<file path="src/rtl/pwm_decoder_if.sv">
// Purpose: bundles the four raw PWM pins and the decoded width/strobe/lost outputs.
// Latency: none, wiring only.
// Backpressure: none; results are strobed and the consumer must take them in that cycle.
interface pwm_decoder_if;
  // Raw receiver pins, asynchronous to clk
  logic [3:0]  pwm_in;
  // Last accepted width minus OFFSET, per channel
  logic [11:0] val [0:3];
  // One-cycle strobe: val[i] was updated this cycle
  logic [3:0]  valid;
  // Channel has had no accepted pulse recently (or ever since reset)
  logic [3:0]  lost;

  // Side that drives the pins and consumes decoded widths
  modport master (
    output pwm_in,
    input  val,
    input  valid,
    input  lost
  );

  // The decoder itself
  modport slave (
    input  pwm_in,
    output val,
    output valid,
    output lost
  );
endinterface

</file>
<file path="src/rtl/pwm_decoder.sv">
// Purpose: four-channel RC PWM high-time decoder with glitch/overlength rejection and loss detect.
// Latency: val/valid update 3 clk edges after the first edge that samples the pin low.
// Backpressure: none; valid is a one-cycle strobe, val holds until the next accepted pulse.
module pwm_decoder #(
  parameter int OFFSET    = 1000,
  parameter int MIN_WIDTH = 500,
  parameter int MAX_WIDTH = 2500,
  parameter int TIMEOUT   = 25000
) (
  input  logic         clk,
  input  logic         rst,
  pwm_decoder_if.slave bus
);

  localparam int SW = $clog2(TIMEOUT + 1);

  localparam logic [1:0] WAIT_LOW  = 2'd0;
  localparam logic [1:0] WAIT_RISE = 2'd1;
  localparam logic [1:0] MEASURE   = 2'd2;

  localparam logic [11:0]   MIN_V = 12'(MIN_WIDTH);
  localparam logic [11:0]   MAX_V = 12'(MAX_WIDTH);
  localparam logic [12:0]   OFF_V = 13'(OFFSET);
  localparam logic [SW-1:0] TO_V  = SW'(TIMEOUT);

  logic [11:0] val_v [0:3];
  logic [3:0]  valid_v;
  logic [3:0]  lost_v;

  // The synchronizers come out of reset holding 0, which would look like a
  // genuine low level on a pin that is actually mid-pulse. Until s2 carries a
  // real pin sample, WAIT_LOW must not trust it, otherwise the tail of a pulse
  // in progress at reset release would be measured as a complete pulse.
  logic [1:0] arm;
  logic       armed;

  // Count the two edges needed to flush reset zeros out of s1/s2
  always_ff @(posedge clk or posedge rst) begin
    if (rst) begin
      arm <= 2'd0;
    end else if (arm != 2'd2) begin
      arm <= arm + 2'd1;
    end
  end

  assign armed = (arm == 2'd2);

  genvar i;
  generate
    for (i = 0; i < 4; i++) begin : g_ch
      logic          s1, s2, s3;
      logic          rise, fall;
      logic [1:0]    state;
      logic [11:0]   cnt;
      logic          pend;
      logic [11:0]   pend_w;
      logic [11:0]   val_q;
      logic          valid_q;
      logic [SW-1:0] sil;
      logic          seen;

      // Bring the asynchronous pin into the clk domain; s3 is the edge-detect history
      always_ff @(posedge clk or posedge rst) begin
        if (rst) begin
          s1 <= 1'b0;
          s2 <= 1'b0;
          s3 <= 1'b0;
        end else begin
          s1 <= bus.pwm_in[i];
          s2 <= s1;
          s3 <= s2;
        end
      end

      assign rise = s2 & ~s3;
      assign fall = ~s2 & s3;

      // Pulse measurement FSM; pend flags an in-range width for the output stage
      always_ff @(posedge clk or posedge rst) begin
        if (rst) begin
          state  <= WAIT_LOW;
          cnt    <= 12'd0;
          pend   <= 1'b0;
          pend_w <= 12'd0;
        end else begin
          pend <= 1'b0;
          case (state)
            WAIT_LOW: begin
              if (armed && !s2) begin
                state <= WAIT_RISE;
              end
            end
            WAIT_RISE: begin
              if (rise) begin
                cnt   <= 12'd1;
                state <= MEASURE;
              end
            end
            MEASURE: begin
              if (fall) begin
                // cnt already equals the number of edges that sampled the pin high
                state <= WAIT_RISE;
                if (cnt >= MIN_V && cnt <= MAX_V) begin
                  pend   <= 1'b1;
                  pend_w <= cnt;
                end
              end else if (s2) begin
                // Overlength: abandon before cnt can pass MAX_WIDTH, and wait
                // for the pin to drop so the remainder is not measured
                if (cnt >= MAX_V) begin
                  state <= WAIT_LOW;
                end else begin
                  cnt <= cnt + 12'd1;
                end
              end
            end
            default: begin
              state <= WAIT_LOW;
            end
          endcase
        end
      end

      // Convert an accepted width to an offset value, clamping below OFFSET to 0
      always_ff @(posedge clk or posedge rst) begin
        if (rst) begin
          val_q   <= 12'd0;
          valid_q <= 1'b0;
        end else begin
          valid_q <= pend;
          if (pend) begin
            if ({1'b0, pend_w} < OFF_V) begin
              val_q <= 12'd0;
            end else begin
              val_q <= 12'({1'b0, pend_w} - OFF_V);
            end
          end
        end
      end

      // Silence counter: cleared on the same edge valid rises, else saturates at TIMEOUT
      always_ff @(posedge clk or posedge rst) begin
        if (rst) begin
          sil  <= '0;
          seen <= 1'b0;
        end else if (pend) begin
          sil  <= '0;
          seen <= 1'b1;
        end else if (sil != TO_V) begin
          sil <= sil + 1'b1;
        end
      end

      assign val_v[i]   = val_q;
      assign valid_v[i] = valid_q;
      assign lost_v[i]  = !seen || (sil == TO_V);
    end
  endgenerate

  assign bus.val   = val_v;
  assign bus.valid = valid_v;
  assign bus.lost  = lost_v;

endmodule
</file>
<file path="src/flat_wrapper.sv">
// flat-port wrapper written by rule: the top's interface ports become plain ports
module pwm_decoder_flat 
#(
  parameter int OFFSET    = 1000,
  parameter int MIN_WIDTH = 500,
  parameter int MAX_WIDTH = 2500,
  parameter int TIMEOUT   = 25000
)
  (clk, rst, bus_pwm_in, bus_val, bus_valid, bus_lost);
  pwm_decoder_if bus_i ();
  input  logic clk;
  input  logic rst;
  input wire logic [$bits(bus_i.pwm_in)-1:0] bus_pwm_in;
  output wire logic [$bits(bus_i.val)-1:0] bus_val;
  output wire logic [$bits(bus_i.valid)-1:0] bus_valid;
  output wire logic [$bits(bus_i.lost)-1:0] bus_lost;
  assign bus_i.pwm_in = bus_pwm_in;
  assign bus_val = {>>{bus_i.val}};
  assign bus_valid = bus_i.valid;
  assign bus_lost = bus_i.lost;
  pwm_decoder #(.OFFSET(OFFSET), .MIN_WIDTH(MIN_WIDTH), .MAX_WIDTH(MAX_WIDTH), .TIMEOUT(TIMEOUT)) u_core (.clk(clk), .rst(rst), .bus(bus_i));
endmodule
</file>
<file path="config.mk">
export PLATFORM = ihp-sg13g2
export DESIGN_NAME = pwm_decoder_flat
export DESIGN_NICKNAME = d
export VERILOG_FILES = /design/src/rtl/pwm_decoder_if.sv /design/src/rtl/pwm_decoder.sv /design/src/flat_wrapper.sv
export SDC_FILE = /design/constraint.sdc
export NUM_CORES = 1
export LEC_CHECK = 0
export BUFFER_PORTS_ARGS = -buffer_cell sg13g2_buf_2
export CORE_ASPECT_RATIO = 1.1
export CORE_MARGIN = 20
export CORE_UTILIZATION = 62
export CTS_BUF_LIST = sg13g2_buf_8
export DETAILED_ROUTE_END_ITERATION = 8
export GPL_ROUTABILITY_DRIVEN = 0
export PLACE_DENSITY = 0.88
export SETUP_SLACK_MARGIN = 0.1
export SYNTH_ARGS = -nofsm -noshare
export SYNTH_HDL_FRONTEND = slang
export SYNTH_SLANG_ARGS = --single-unit
</file>
<file path="constraint.sdc">
create_clock -name clk -period 5.17 [get_ports clk]
set_clock_uncertainty 0.05 [all_clocks]
set_input_delay 0.2585 -clock clk [delete_from_list [all_inputs] [get_ports clk]]
set_output_delay 0.2585 -clock clk [all_outputs]
set_load 0.01 [all_outputs]
</file>
== Word level (Yosys, flattened, before mapping) ==
Index checks and enable logic that the tools add are counted.

* Register bits: 238
* Logic and storage cells: 248
* Output and inout port bits: 56
* Input port bits: 6

* Add/sub/neg operators: 13
* Reductions and logical operators: 44
* Bitwise gates (word level): 16
* Equal/unequal tests: 46
* Magnitude comparators: 16
* Muxes and demuxes: 68

{| class="wikitable"
|+ Operator list
! cell !! number
|-
| $mux W12 || 20
|-
| $mux W15 || 8
|-
| $pmux W12 S2 || 4
|-
| $add A15 B1 Y15 const B || 4
|-
| $eq A15 B15 Y1 const B || 4
|-
| $ne A15 B15 Y1 const B || 4
|-
| $add A12 B1 Y12 const B || 4
|-
| $ge A12 B12 Y1 const B || 4
|-
| $ge A12 B9 Y1 const B || 4
|-
| $le A12 B12 Y1 const B || 4
|-
| $lt A12 B10 Y1 const B || 4
|-
| $sub A12 B10 Y12 const B || 4
|-
| $mux W2 || 20
|-
| $ne A2 B1 Y1 const B || 12
|-
| $ne A3 B1 Y1 const B || 8
|-
| $pmux W2 S3 || 4
|-
| $reduce_and A5 Y1 || 4
|-
| $ne A2 B2 Y1 const B || 9
|-
| $reduce_and A4 Y1 || 4
|-
| $reduce_bool A2 Y1 || 8
|-
| $mux W1 || 12
|-
| $reduce_and A3 Y1 || 4
|-
| $eq A2 B2 Y1 const B || 5
|-
| $and A1 B1 Y1 || 8
|-
| other kinds (7) || 37
|}

== Depth between registers and ports, before layout ==
Gate-level depths: netlist of the first run.

* Depth after elaboration: 5
* Depth in mapped cells: 9
* Depth with buffers taken out: 5

== Worst setup path after synthesis of the first run ==
OpenSTA, ideal clock, no wires.

* Kind: reg-to-reg
* Start: register u_core.g_ch[3].cnt[7]
* End: register u_core.g_ch[3].pend_w[3]
* Data arrival time: 1104 ps
* Stages on the path, launching flop included: 9
* Path buffers: 3
* Period minus slack after synthesis: 1273 ps
* Slack: 3897 ps
* Path through: dfrbpq_1 buf_8 and4_2 and4_1 a22oi_1 a21o_1 buf_8 buf_16 mux2_1

* Word-level cells in the longest chain between the ends: 3

{| class="wikitable"
|+ Ends and longest elaborated chain
! item !! line !! RTL
|-
| from (decl) || pwm_decoder.sv:54 || <nowiki>logic [11:0] cnt;</nowiki>
|-
| from (signal assigned) || pwm_decoder.sv:113 || <nowiki>cnt <= cnt + 12'd1;</nowiki>
|-
| $ge A12 B9 Y1 / $le A12 B12 Y1 (equally long branches) || pwm_decoder.sv:103 || <nowiki>if (cnt >= MIN_V && cnt <= MAX_V) begin</nowiki>
|-
| $logic_and A1 B1 Y1 * || pwm_decoder.sv:103 ||
|-
| $reduce_and A3 Y1 (no line) * || n/a ||
|-
| to (signal assigned) || pwm_decoder.sv:105 || <nowiki>pend_w <= cnt;</nowiki>
|-
| to (decl) || pwm_decoder.sv:56 || <nowiki>logic [11:0] pend_w;</nowiki>
|}

Mark *: on every way between the ends. The rest lies on a longest branch, timed or not.
A chain may end at the register's enable or synchronous reset.

== Worst setup path after layout of the first run ==
* Start: register u_core.g_ch[2].cnt[7]
* End: register u_core.g_ch[2].pend_w[4]

* Word-level cells in the longest chain between the ends: 3

{| class="wikitable"
|+ Ends and longest elaborated chain
! item !! line
|-
| from (decl) || pwm_decoder.sv:54
|-
| from (signal assigned) || pwm_decoder.sv:113
|-
| $ge A12 B9 Y1 / $le A12 B12 Y1 (equally long branches) || pwm_decoder.sv:103
|-
| $logic_and A1 B1 Y1 * || pwm_decoder.sv:103
|-
| $reduce_and A3 Y1 (no line) * || n/a
|-
| to (signal assigned) || pwm_decoder.sv:105
|-
| to (decl) || pwm_decoder.sv:56
|}

Marked as above.

==> results of run 1 <==
==> through the flow <==
stage	instance area [um2]	worst slack, ns	total power (uW)	util, %
detailed placement	21100	3.27	2690	63.7
floorplan	21000	0.629	2700	-
global route	22100	3.31	3780	66.8
finish	22100	3.51	3680	66.8
CTS	22100	3.50	3690	66.7
global placement	21100	3.34	2680	63.7
==> worst max-delay path, cell delays in order (launching register included) <==
cell      delay (ns)
dfrbpq_1        0.23
nand3_1         0.21
nor3_1          0.15
nor2_1          0.07
a221oi_1        0.36
buf_1           0.27
mux2_1          0.20
==> cell usage in the layout, fill, tap and decap left out, drive strengths merged <==
cell         synthesis  routed
a221oi               6       6
nand2b              20      20
nand2               63      63
nor3                36      36
nor2b               13      13
dlygate4sd3          0       2
a22oi                7       7
or3                 22      22
mux2                47      47
xnor2               45      45
and4                11      11
buf                 97     178
nand3               57      57
or4                  7       7
inv                 65      66
dfrbpq             238     238
nor2               137     137
a21o                 9       9
o21ai               82      82
nor4                23      23
or2                 18      18
and2                28      28
nand3b              11      11
a21oi               60      60
and3                 4       4
xor2                39      39
nand4               20      20
==> state kept, by name, indices dropped and copies added, names as in the netlist <==
register	count
u_core.g_ch.sil	60
u_core.arm	2
u_core.g_ch.s2	4
u_core.g_ch.valid_q	4
u_core.g_ch.state	8
u_core.g_ch.s1	4
u_core.g_ch.val_q	48
u_core.g_ch.s3	4
u_core.g_ch.pend_w	48
u_core.g_ch.seen	4
u_core.g_ch.pend	4
u_core.g_ch.cnt	48
==> timing repair <==
action,4_1_cts,5_1_grt
endpoints found under the hold margin,0,2
hold buffers,0,2
endpoints found under the setup margin,0,0
setup buffers,0,0
==> final cells by class <==
| class | count | area share [%] |
|---|---|---|
| clock buffer | 41 | 4.38 |
| inverter | 65 | 1.60 |
| sequential | 238 | 52.7 |
| timing repair buffer | 139 | 5.15 |
| clock inverter | 1 | 0.0328 |
| multi-input combinational | 765 | 36.1 |
==> how the worst max path moves through the flow <==
| stage | from | end | slack, ns | cells after the start |
|---|---|---|---|---|
| after detailed placement | rst | u_core.g_ch[1].seen | 3.27 | 8 |
| after CTS | u_core.g_ch[2].cnt[7] | u_core.g_ch[2].pend_w[4] | 3.50 | 6 |
| after global routing | u_core.g_ch[2].cnt[6] | u_core.g_ch[2].pend_w[4] | 3.31 | 6 |
| after floorplan | rst | u_core.arm[0] | 0.63 | 1 |
| after global placement | rst | u_core.g_ch[1].seen | 3.34 | 8 |
| final | u_core.g_ch[2].cnt[7] | u_core.g_ch[2].pend_w[4] | 3.51 | 6 |
==> power by group through the flow <==
stage | clock [uW] | sequential [uW] | combinational, uW
after global routing | 1100 | 2550 | 126
after floorplan | 0 | 2580 | 117
after detailed placement | 0 | 2570 | 113
final | 1010 | 2550 | 115
after CTS | 1030 | 2550 | 114
after global placement | 0 | 2570 | 108
==> cell families after synthesis <==
logic type	synth area share [%]
AND/OR/NAND/NOR	20.6
flip-flops	55.5
AO/OA/AOI/OAI	7.45
buffers and inverters	6.55
XOR/XNOR	5.80
multiplexers	4.07
==> routing by layer <==
metal | wire [um] | up-vias | track usage (%)
Metal2 | 17400 | 3572 | 21.7
Metal4 | 1040 | 0 | 0.113
Metal5 | 0 | - | 0
Metal3 | 11300 | 212 | 10.7
Metal1 | - | 4278 | -
==> impl_metrics.env, run 1 <==
export IMPL_r2r_start="u_core.g_ch[2].cnt[7]"
export IMPL_cp_end_kind="register"
export IMPL_rrSetupSlack_ns=3.51
export IMPL_worstReg2RegEnd="u_core.g_ch[2].pend_w[4]"
export IMPL_crit_arrival_ns=1.76
export IMPL_fp_dieH_um=233
export IMPL_clk_pin_slew_ns=0.03
export IMPL_pin_count=62
export IMPL_multi_input_area_mm2=0.00798
export IMPL_cts_resized=0
export IMPL_yosys_cell_count_top_type="dfrbpq_1"
export IMPL_min_period_ns=1.66
export IMPL_p_sw_uw=530
export IMPL_ys_seq_area_share_pct=55.5
export IMPL_drive_gt1_share_pct=9.77
export IMPL_p_leak_uw=0.823
export IMPL_grt_pass1_wl_um=48900
export IMPL_hold_class="primary input to register"
export IMPL_fillers=1487
export IMPL_drt_first_pass_iters=4
export IMPL_clkLatencyLatePin_ns=0.27
export IMPL_synth_area_leader_cell="dfrbpq_1"
export IMPL_synthFlopType="dfrbpq_1"
export IMPL_overflow=0
export IMPL_drv_fanout=0
export IMPL_cp_required_ns=5.27
export IMPL_grt_antenna_before_repair=0
export IMPL_grt_usage_pct=7.85
export IMPL_detail_route_antenna_nets=0
export IMPL_avgSynthCellArea_um2=18.0
export IMPL_instances_no_fill=1249
export IMPL_fmax_ghz=0.601
export IMPL_clock_sinks=238
export IMPL_die_w_um=216
export IMPL_portBuffers=61
export IMPL_reg2reg_depth=6
export IMPL_first_global_vias=7910
export IMPL_htree_num_levels=3
export IMPL_rsz0062_at_grt="no"
export IMPL_slew_viol_final=0
export IMPL_startpoint_type="register"
export IMPL_p_per_area_mw_per_mm2=166
export IMPL_diodes=0
export IMPL_crit_path_max_fanout=8
export IMPL_yosysWarnings=1
export IMPL_dpl_hpwl_um=22300
export IMPL_grt_max_degree=9
export IMPL_holdPathEnd="u_core.g_ch[2].s1"
export IMPL_status="completed"
export IMPL_min_delay_path_depth=1
export IMPL_cts_buffer_depth=3
export IMPL_fin_nets=1254
export IMPL_drt_wl_total_um=29700
export IMPL_fin_setup_tns_ns=0
export IMPL_num_tap_cells=0
export IMPL_cts_tree="built"
export IMPL_hp_start="bus_pwm_in[2]"
export IMPL_p_int_uw=3150
export IMPL_tightest_slew_ns=0.474
export IMPL_wl_per_cell_um=23.8
export IMPL_syn_to_final_growth_pct=5.19
export IMPL_synth_area_mm2=0.0210
export IMPL_synth_seq_cells=238
export IMPL_vias=8062
export IMPL_drt_iter0_markers=490
export IMPL_swShare_pct=14.4
export IMPL_die_area_mm2=0.0502
export IMPL_power_share_sequential_pct=69.4
export IMPL_netlist_top_cells_count="238 x dfrbpq_1, 137 x nor2_1, 82 x o21ai_1, 65 x inv_1, 63 x nand2_1"
export IMPL_vdd_drop_max_v=0.00256
export IMPL_period_share_pct=32.2
export IMPL_ys_top_cells_by_area="dfrbpq_1 55%, nor2_1 4.7%, mux2_1 4.0%"
export IMPL_synth_top_area_share_pct=55.5
export IMPL_synthCells=1165
export IMPL_dp_cells=1205
export IMPL_coreArea_mm2=0.0331
export IMPL_hold_slack_ns=0.0319
export IMPL_crit_type="register to register"
export IMPL_maxSlewHeadroom_pct=81.1
export IMPL_combPwrFrac_pct=3.1
export IMPL_finalHoldViolCount=0
export IMPL_yosysUniqueCellTypes=36
export IMPL_clockPowerShare_pct=27.5
export IMPL_start_util_pct=63.5
export IMPL_drc=0
export IMPL_report_final_setup_viol=0
export IMPL_cap_violations=0
export IMPL_num_rows=50
export IMPL_cts_buffers=39
export IMPL_viasPerCell=6.45
export IMPL_clockRootBuffer="buf_8"
export IMPL_ff_latch_area_mm2=0.0117
export IMPL_synth_nets=1171
(Power assumes the default switching activity.)
==> inputs of run 2 (changes only) <==
- clock period: 5.17 -> 1.7 ns (I/O delays scaled with it)
==> impl_metrics.env, run 2 (synthesized netlist as in run 1, its figures left out) <==
export IMPL_first_global_vias=7909
export IMPL_p_leak_uw=0.816
export IMPL_largest_register="u_core.g_ch.sil"
export IMPL_die_area_mm2=0.0502
export IMPL_fillers=1467
export IMPL_portBuffers=61
export IMPL_syn_to_final_growth_pct=6.10
export IMPL_p_per_area_mw_per_mm2=504
export IMPL_place_ws_ns=0.229
export IMPL_die_w_um=216
export IMPL_cp_end_kind="register"
export IMPL_finalHoldViolCount=0
export IMPL_grt_antenna_before_repair=0
export IMPL_fp_dieH_um=233
export IMPL_fin_setup_tns_ns=0
export IMPL_wl_metal3_um=11100
export IMPL_drive_gt1_share_pct=10.6
export IMPL_layout_commonest_cell="dfrbpq_1"
export IMPL_cts_tree="built"
export IMPL_cts_buffer_depth=3
export IMPL_wl_per_cell_um=23.5
export IMPL_drc=0
export IMPL_htree_num_levels=3
export IMPL_metal4RoutedLength_um=531
export IMPL_clock_sinks=238
export IMPL_drt_iter0_markers=475
export IMPL_startpoint_type="register"
export IMPL_diodes=0
export IMPL_maxSlewHeadroom_pct=84.3
export IMPL_vdd_drop_max_v=0.00434
export IMPL_fin_ws_ns=0.248
export IMPL_status="completed"
export IMPL_grt_usage_pct=7.90
export IMPL_crit_arrival_ns=1.56
export IMPL_report_final_setup_viol=0
export IMPL_clockRootBuffer="buf_8"
export IMPL_placed_area_mm2=0.0212
export IMPL_drv_fanout=0
export IMPL_viasPerCell=6.34
export IMPL_fmax_ghz=0.689
export IMPL_largest_reg_flops=60
export IMPL_cts_resized=0
export IMPL_drt_first_pass_iters=5
export IMPL_start_util_pct=63.5
export IMPL_cp_required_ns=1.81
export IMPL_cts_buffers=39
export IMPL_clk_pin_slew_ns=0.03
export IMPL_layout_common_cells="238 x dfrbpq_1, 137 x nor2_1, 82 x o21ai_1, 82 x buf_1, 73 x buf_2"
export IMPL_hold_class="primary input to async pin"
export IMPL_pin_count=62
export IMPL_detail_route_antenna_nets=0
export IMPL_metal2_length_um=18100
export IMPL_period_share_pct=85.4
export IMPL_grt_pass1_wl_um=48900
export IMPL_overflow=0
export IMPL_crit_path_max_fanout=7
export IMPL_dpl_hpwl_um=21900
export IMPL_clkLatencyLatePin_ns=0.28
export IMPL_cap_violations=0
export IMPL_num_tap_cells=0
export IMPL_rsz0062_at_grt="no"
export IMPL_min_period_ns=1.45
export IMPL_crit_type="register to register"
export IMPL_fin_nets=1274
export IMPL_slew_viol_final=0
export IMPL_tightest_slew_ns=0.393
export IMPL_postLayoutCellArea_mm2=0.0223
export IMPL_num_rows=50
export IMPL_vias=8048
export IMPL_grt_max_degree=9
export IMPL_drt_wl_total_um=29800
export IMPL_power_uw=11200
export IMPL_coreArea_mm2=0.0331
==> run 2: area by class of cell <==
class / count / area, um2 / share of cell area (%)
inverters: 65 / 359 / 1.61
clock inverters: 1 / 7.26 / 0.0326
clock buffers: 41 / 967 / 4.34
flip-flops and latches: 238 / 11700 / 52.3
multi-input cells: 765 / 7980 / 35.8
repair buffers: 159 / 1320 / 5.93
==> run 2: repair_timing <==
action,CTS,global route
hold buffers,4,0
endpoints found under the setup margin,0,5
hold endpoints to repair,4,0
setup buffers,0,3
==> run 2: through the flow <==
stage | hold WS (ns) | utilization [%] | instances
after global routing | 0.125 | 67.3 | 1269
after detailed placement | 0.126 | 64.1 | 1220
after global placement | 0.127 | 64.1 | 1220
after floorplan | 0.0672 | - | 1165
after CTS | 0.126 | 67.3 | 1266
final | 0.137 | 67.3 | 1269
==> run 2: final timing paths <==
check | cells after the start | to | start | slack (ns)
max in group asynchronous | 5 | u_core.g_ch[0].sil[1] | rst | 0.97
setup reg to reg | 6 | u_core.g_ch[2].pend_w[8] | u_core.g_ch[2].cnt[6] | 0.25
setup / recovery | 6 | u_core.g_ch[2].pend_w[8] | u_core.g_ch[2].cnt[6] | 0.25
hold reg to reg | 0 | u_core.g_ch[0].s2 | u_core.g_ch[0].s1 | 0.14
min in group clk | 0 | u_core.g_ch[0].s2 | u_core.g_ch[0].s1 | 0.14
hold / removal | 3 | u_core.g_ch[0].state[1] | rst | 0.14
==> run 2: per-layer routing <==
metal,global-route usage (%),share of wire [%],vias up
Metal4,0,1.8,7
Metal2,22.2,61,3617
Metal3,10.6,37,123
Metal1,-,-,4301
Metal5,0,0.050,-
==> run 2: where the power goes <==
part,internal [uW],switching (uW)
clock network,1780,1330
logic,140,218
registers,7660,95.5
total,9580,1640
==> run 2: worst max-delay path: stages (launching register included) <==
cell	delay, ns
dfrbpq_1	0.23
nand3_1	0.23
nor3_1	0.16
nor2_1	0.08
a221oi_1	0.16
buf_1	0.21
mux2_1	0.20
==> inputs of run 3 (changes only) <==
- BUFFER_PORTS_ARGS: -buffer_cell sg13g2_buf_2 -> unset
- CORE_UTILIZATION: 62 -> 63
- DONT_BUFFER_PORTS: unset -> 1
- GPL_TIMING_DRIVEN: unset -> 0
- PLACE_DENSITY: 0.88 -> 0.87
==> impl_metrics.env, run 3 (synthesized netlist as in run 1, its figures left out) <==
export IMPL_vdd_drop_max_v=0.00670
export IMPL_hold_class="register to register"
export IMPL_p_int_uw=9640
export IMPL_fmax_ghz=0.647
export IMPL_power_share_sequential_pct=68.1
export IMPL_wl_metal3_um=12800
export IMPL_wl_per_cell_um=25.2
export IMPL_status="completed"
export IMPL_largest_reg_flops=60
export IMPL_min_period_ns=1.54
export IMPL_drt_wl_total_um=32400
export IMPL_worstPathCellList="buf_8, buf_2, or4_1, nor4_2, a22oi_1, a21o_1, buf_8, buf_16, buf_4, mux2_1"
export IMPL_cpMostUsedCell="buf_8"
export IMPL_rsz0062_at_grt="no"
export IMPL_drc=0
export IMPL_grt_pass1_wl_um=52900
export IMPL_diodes=0
export IMPL_largest_register="u_core.g_ch.sil"
export IMPL_p_per_area_mw_per_mm2=500
export IMPL_critPathSlowestCell="or4_1"
export IMPL_crit_type="register to register"
export IMPL_first_global_vias=8241
export IMPL_crit_path_max_fanout=8
export IMPL_drive_gt1_share_pct=9.16
export IMPL_portBuffers=0
export IMPL_place_ws_ns=0.00379
export IMPL_p_sw_uw=1670
export IMPL_coreArea_mm2=0.0322
export IMPL_startpoint_type="register"
export IMPL_pin_count=62
export IMPL_report_final_setup_viol=0
export IMPL_combPwrFrac_pct=4.4
export IMPL_fp_dieH_um=232
export IMPL_drt_iter0_markers=464
export IMPL_num_rows=49
export IMPL_detail_route_antenna_nets=0
export IMPL_cp_required_ns=1.80
export IMPL_cap_violations=0
export IMPL_postLayoutCellArea_mm2=0.0226
export IMPL_cts_buffers=39
export IMPL_clk_pin_slew_ns=0.03
export IMPL_fin_ws_ns=0.155
export IMPL_grt_max_degree=9
export IMPL_p_leak_uw=0.743
export IMPL_vias=8325
export IMPL_swShare_pct=14.8
export IMPL_layout_commonest_cell="dfrbpq_1"
export IMPL_maxSlewHeadroom_pct=84.3
export IMPL_finalHoldViolCount=0
export IMPL_drv_fanout=0
export IMPL_instances_no_fill=1288
export IMPL_period_share_pct=90.9
export IMPL_cts_buffer_depth=3
export IMPL_worst_path_buf_inv=5
export IMPL_fillers=1371
export IMPL_tightest_slew_ns=0.392
export IMPL_placed_area_mm2=0.0215
export IMPL_dpl_hpwl_um=24100
export IMPL_start_util_pct=65.3
export IMPL_max_stage_delay_ns=0.23
export IMPL_dp_cells=1236
export IMPL_die_w_um=214
export IMPL_grt_usage_pct=8.75
export IMPL_viasPerCell=6.46
export IMPL_crit_arrival_ns=1.65
export IMPL_clockRootBuffer="buf_8"
export IMPL_slew_viol_final=0
export IMPL_metal4RoutedLength_um=939
export IMPL_clockPowerShare_pct=27.5
export IMPL_final_util_pct=70.4
export IMPL_grt_antenna_before_repair=0
export IMPL_fin_nets=1293
export IMPL_cts_tree="built"
export IMPL_metal2_length_um=18700
export IMPL_htree_num_levels=3
export IMPL_overflow=0
export IMPL_num_tap_cells=0
export IMPL_die_area_mm2=0.0496
export IMPL_syn_to_final_growth_pct=7.77
export IMPL_power_uw=11300
export IMPL_drt_first_pass_iters=4
export IMPL_crit_family="buffers and inverters"
export IMPL_clock_sinks=238
export IMPL_clkLatencyLatePin_ns=0.27
export IMPL_top_layer="Metal4"
export IMPL_layout_common_cells="238 x dfrbpq_1, 137 x nor2_1, 119 x buf_1"
export IMPL_cp_end_kind="register"
==> run 3: changes by cell type in the layout (fill, tap and decap cells not counted) <==
cell and delta:
buf_16 +1, nor2b_2 +1, buf_8 +9, buf_1 +37, buf_4 +14, buf_2 -42
nor2b_1 -1
==> run 3: cell type report <==
cell class / instances / area, um2 / share of cell area, %
Clock inverter: 1 / 7.26 / 0.0320
Multi-Input combinational cell: 765 / 7980 / 35.2
Inverter: 65 / 359 / 1.59
Buffer: 97 / 1020 / 4.52
Sequential cell: 238 / 11700 / 51.5
Timing Repair Buffer: 81 / 648 / 2.86
Clock buffer: 41 / 967 / 4.27
==> run 3: through the flow <==
| stage | hold WS, ns | TNS, ns |
|---|---|---|
| 2_1_floorplan | 0.0672 | 0 |
| 3_3_place_gp | 0.0674 | -9.74 |
| 3_5_place_dp | 0.0674 | 0 |
| 4_1_cts | 0.134 | 0 |
| 5_1_grt | 0.129 | 0 |
| 6_report | 0.143 | 0 |
==> run 3: path summary, 6_finish.rpt <==
kind                                             from                        to  slack (ns)  cells after the start
worst min-delay path                u_core.g_ch[1].s1         u_core.g_ch[1].s2        0.14                      0
worst max register to register  u_core.g_ch[3].cnt[0]  u_core.g_ch[3].pend_w[3]        0.16                     10
worst max-delay path            u_core.g_ch[3].cnt[0]  u_core.g_ch[3].pend_w[3]        0.16                     10
max in group asynchronous                         rst  u_core.g_ch[1].pend_w[1]        0.76                      5
worst min register to register      u_core.g_ch[1].s1         u_core.g_ch[1].s2        0.14                      0
min in group asynchronous                         rst    u_core.g_ch[3].cnt[10]        0.24                      3
==> run 3: timing repair <==
item	CTS	global route
hold buffers	4	0
setup buffers	1	5
pin swaps	1	2
resized for setup	4	7
endpoints found under the hold margin	4	0
endpoints found under the setup margin	23	29
==> run 3: per-layer routing <==
layer   vias up  track usage, %
Metal4        0               0
Metal1     4351               -
Metal3      194            12.1
Metal5        -               0
Metal2     3780            24.1
==> run 3: worst reg2reg max path: stages (launching register included) <==
cell      delay [ns]
dfrbpq_1        0.18
buf_8           0.08
buf_2           0.11
or4_1           0.23
nor4_2          0.11
a22oi_1         0.12
a21o_1          0.15
buf_8           0.09
buf_16          0.07
buf_4           0.10
mux2_1          0.14
==> run 3: power groups by stage <==
stage,Sequential (uW),Clock (uW),Combinational (uW)
final,7710,3120,493
after global routing,7710,3360,542
after CTS,7710,3150,487
after detailed placement,7780,0,476
after global placement,7790,0,421
after floorplan,7780,0,357
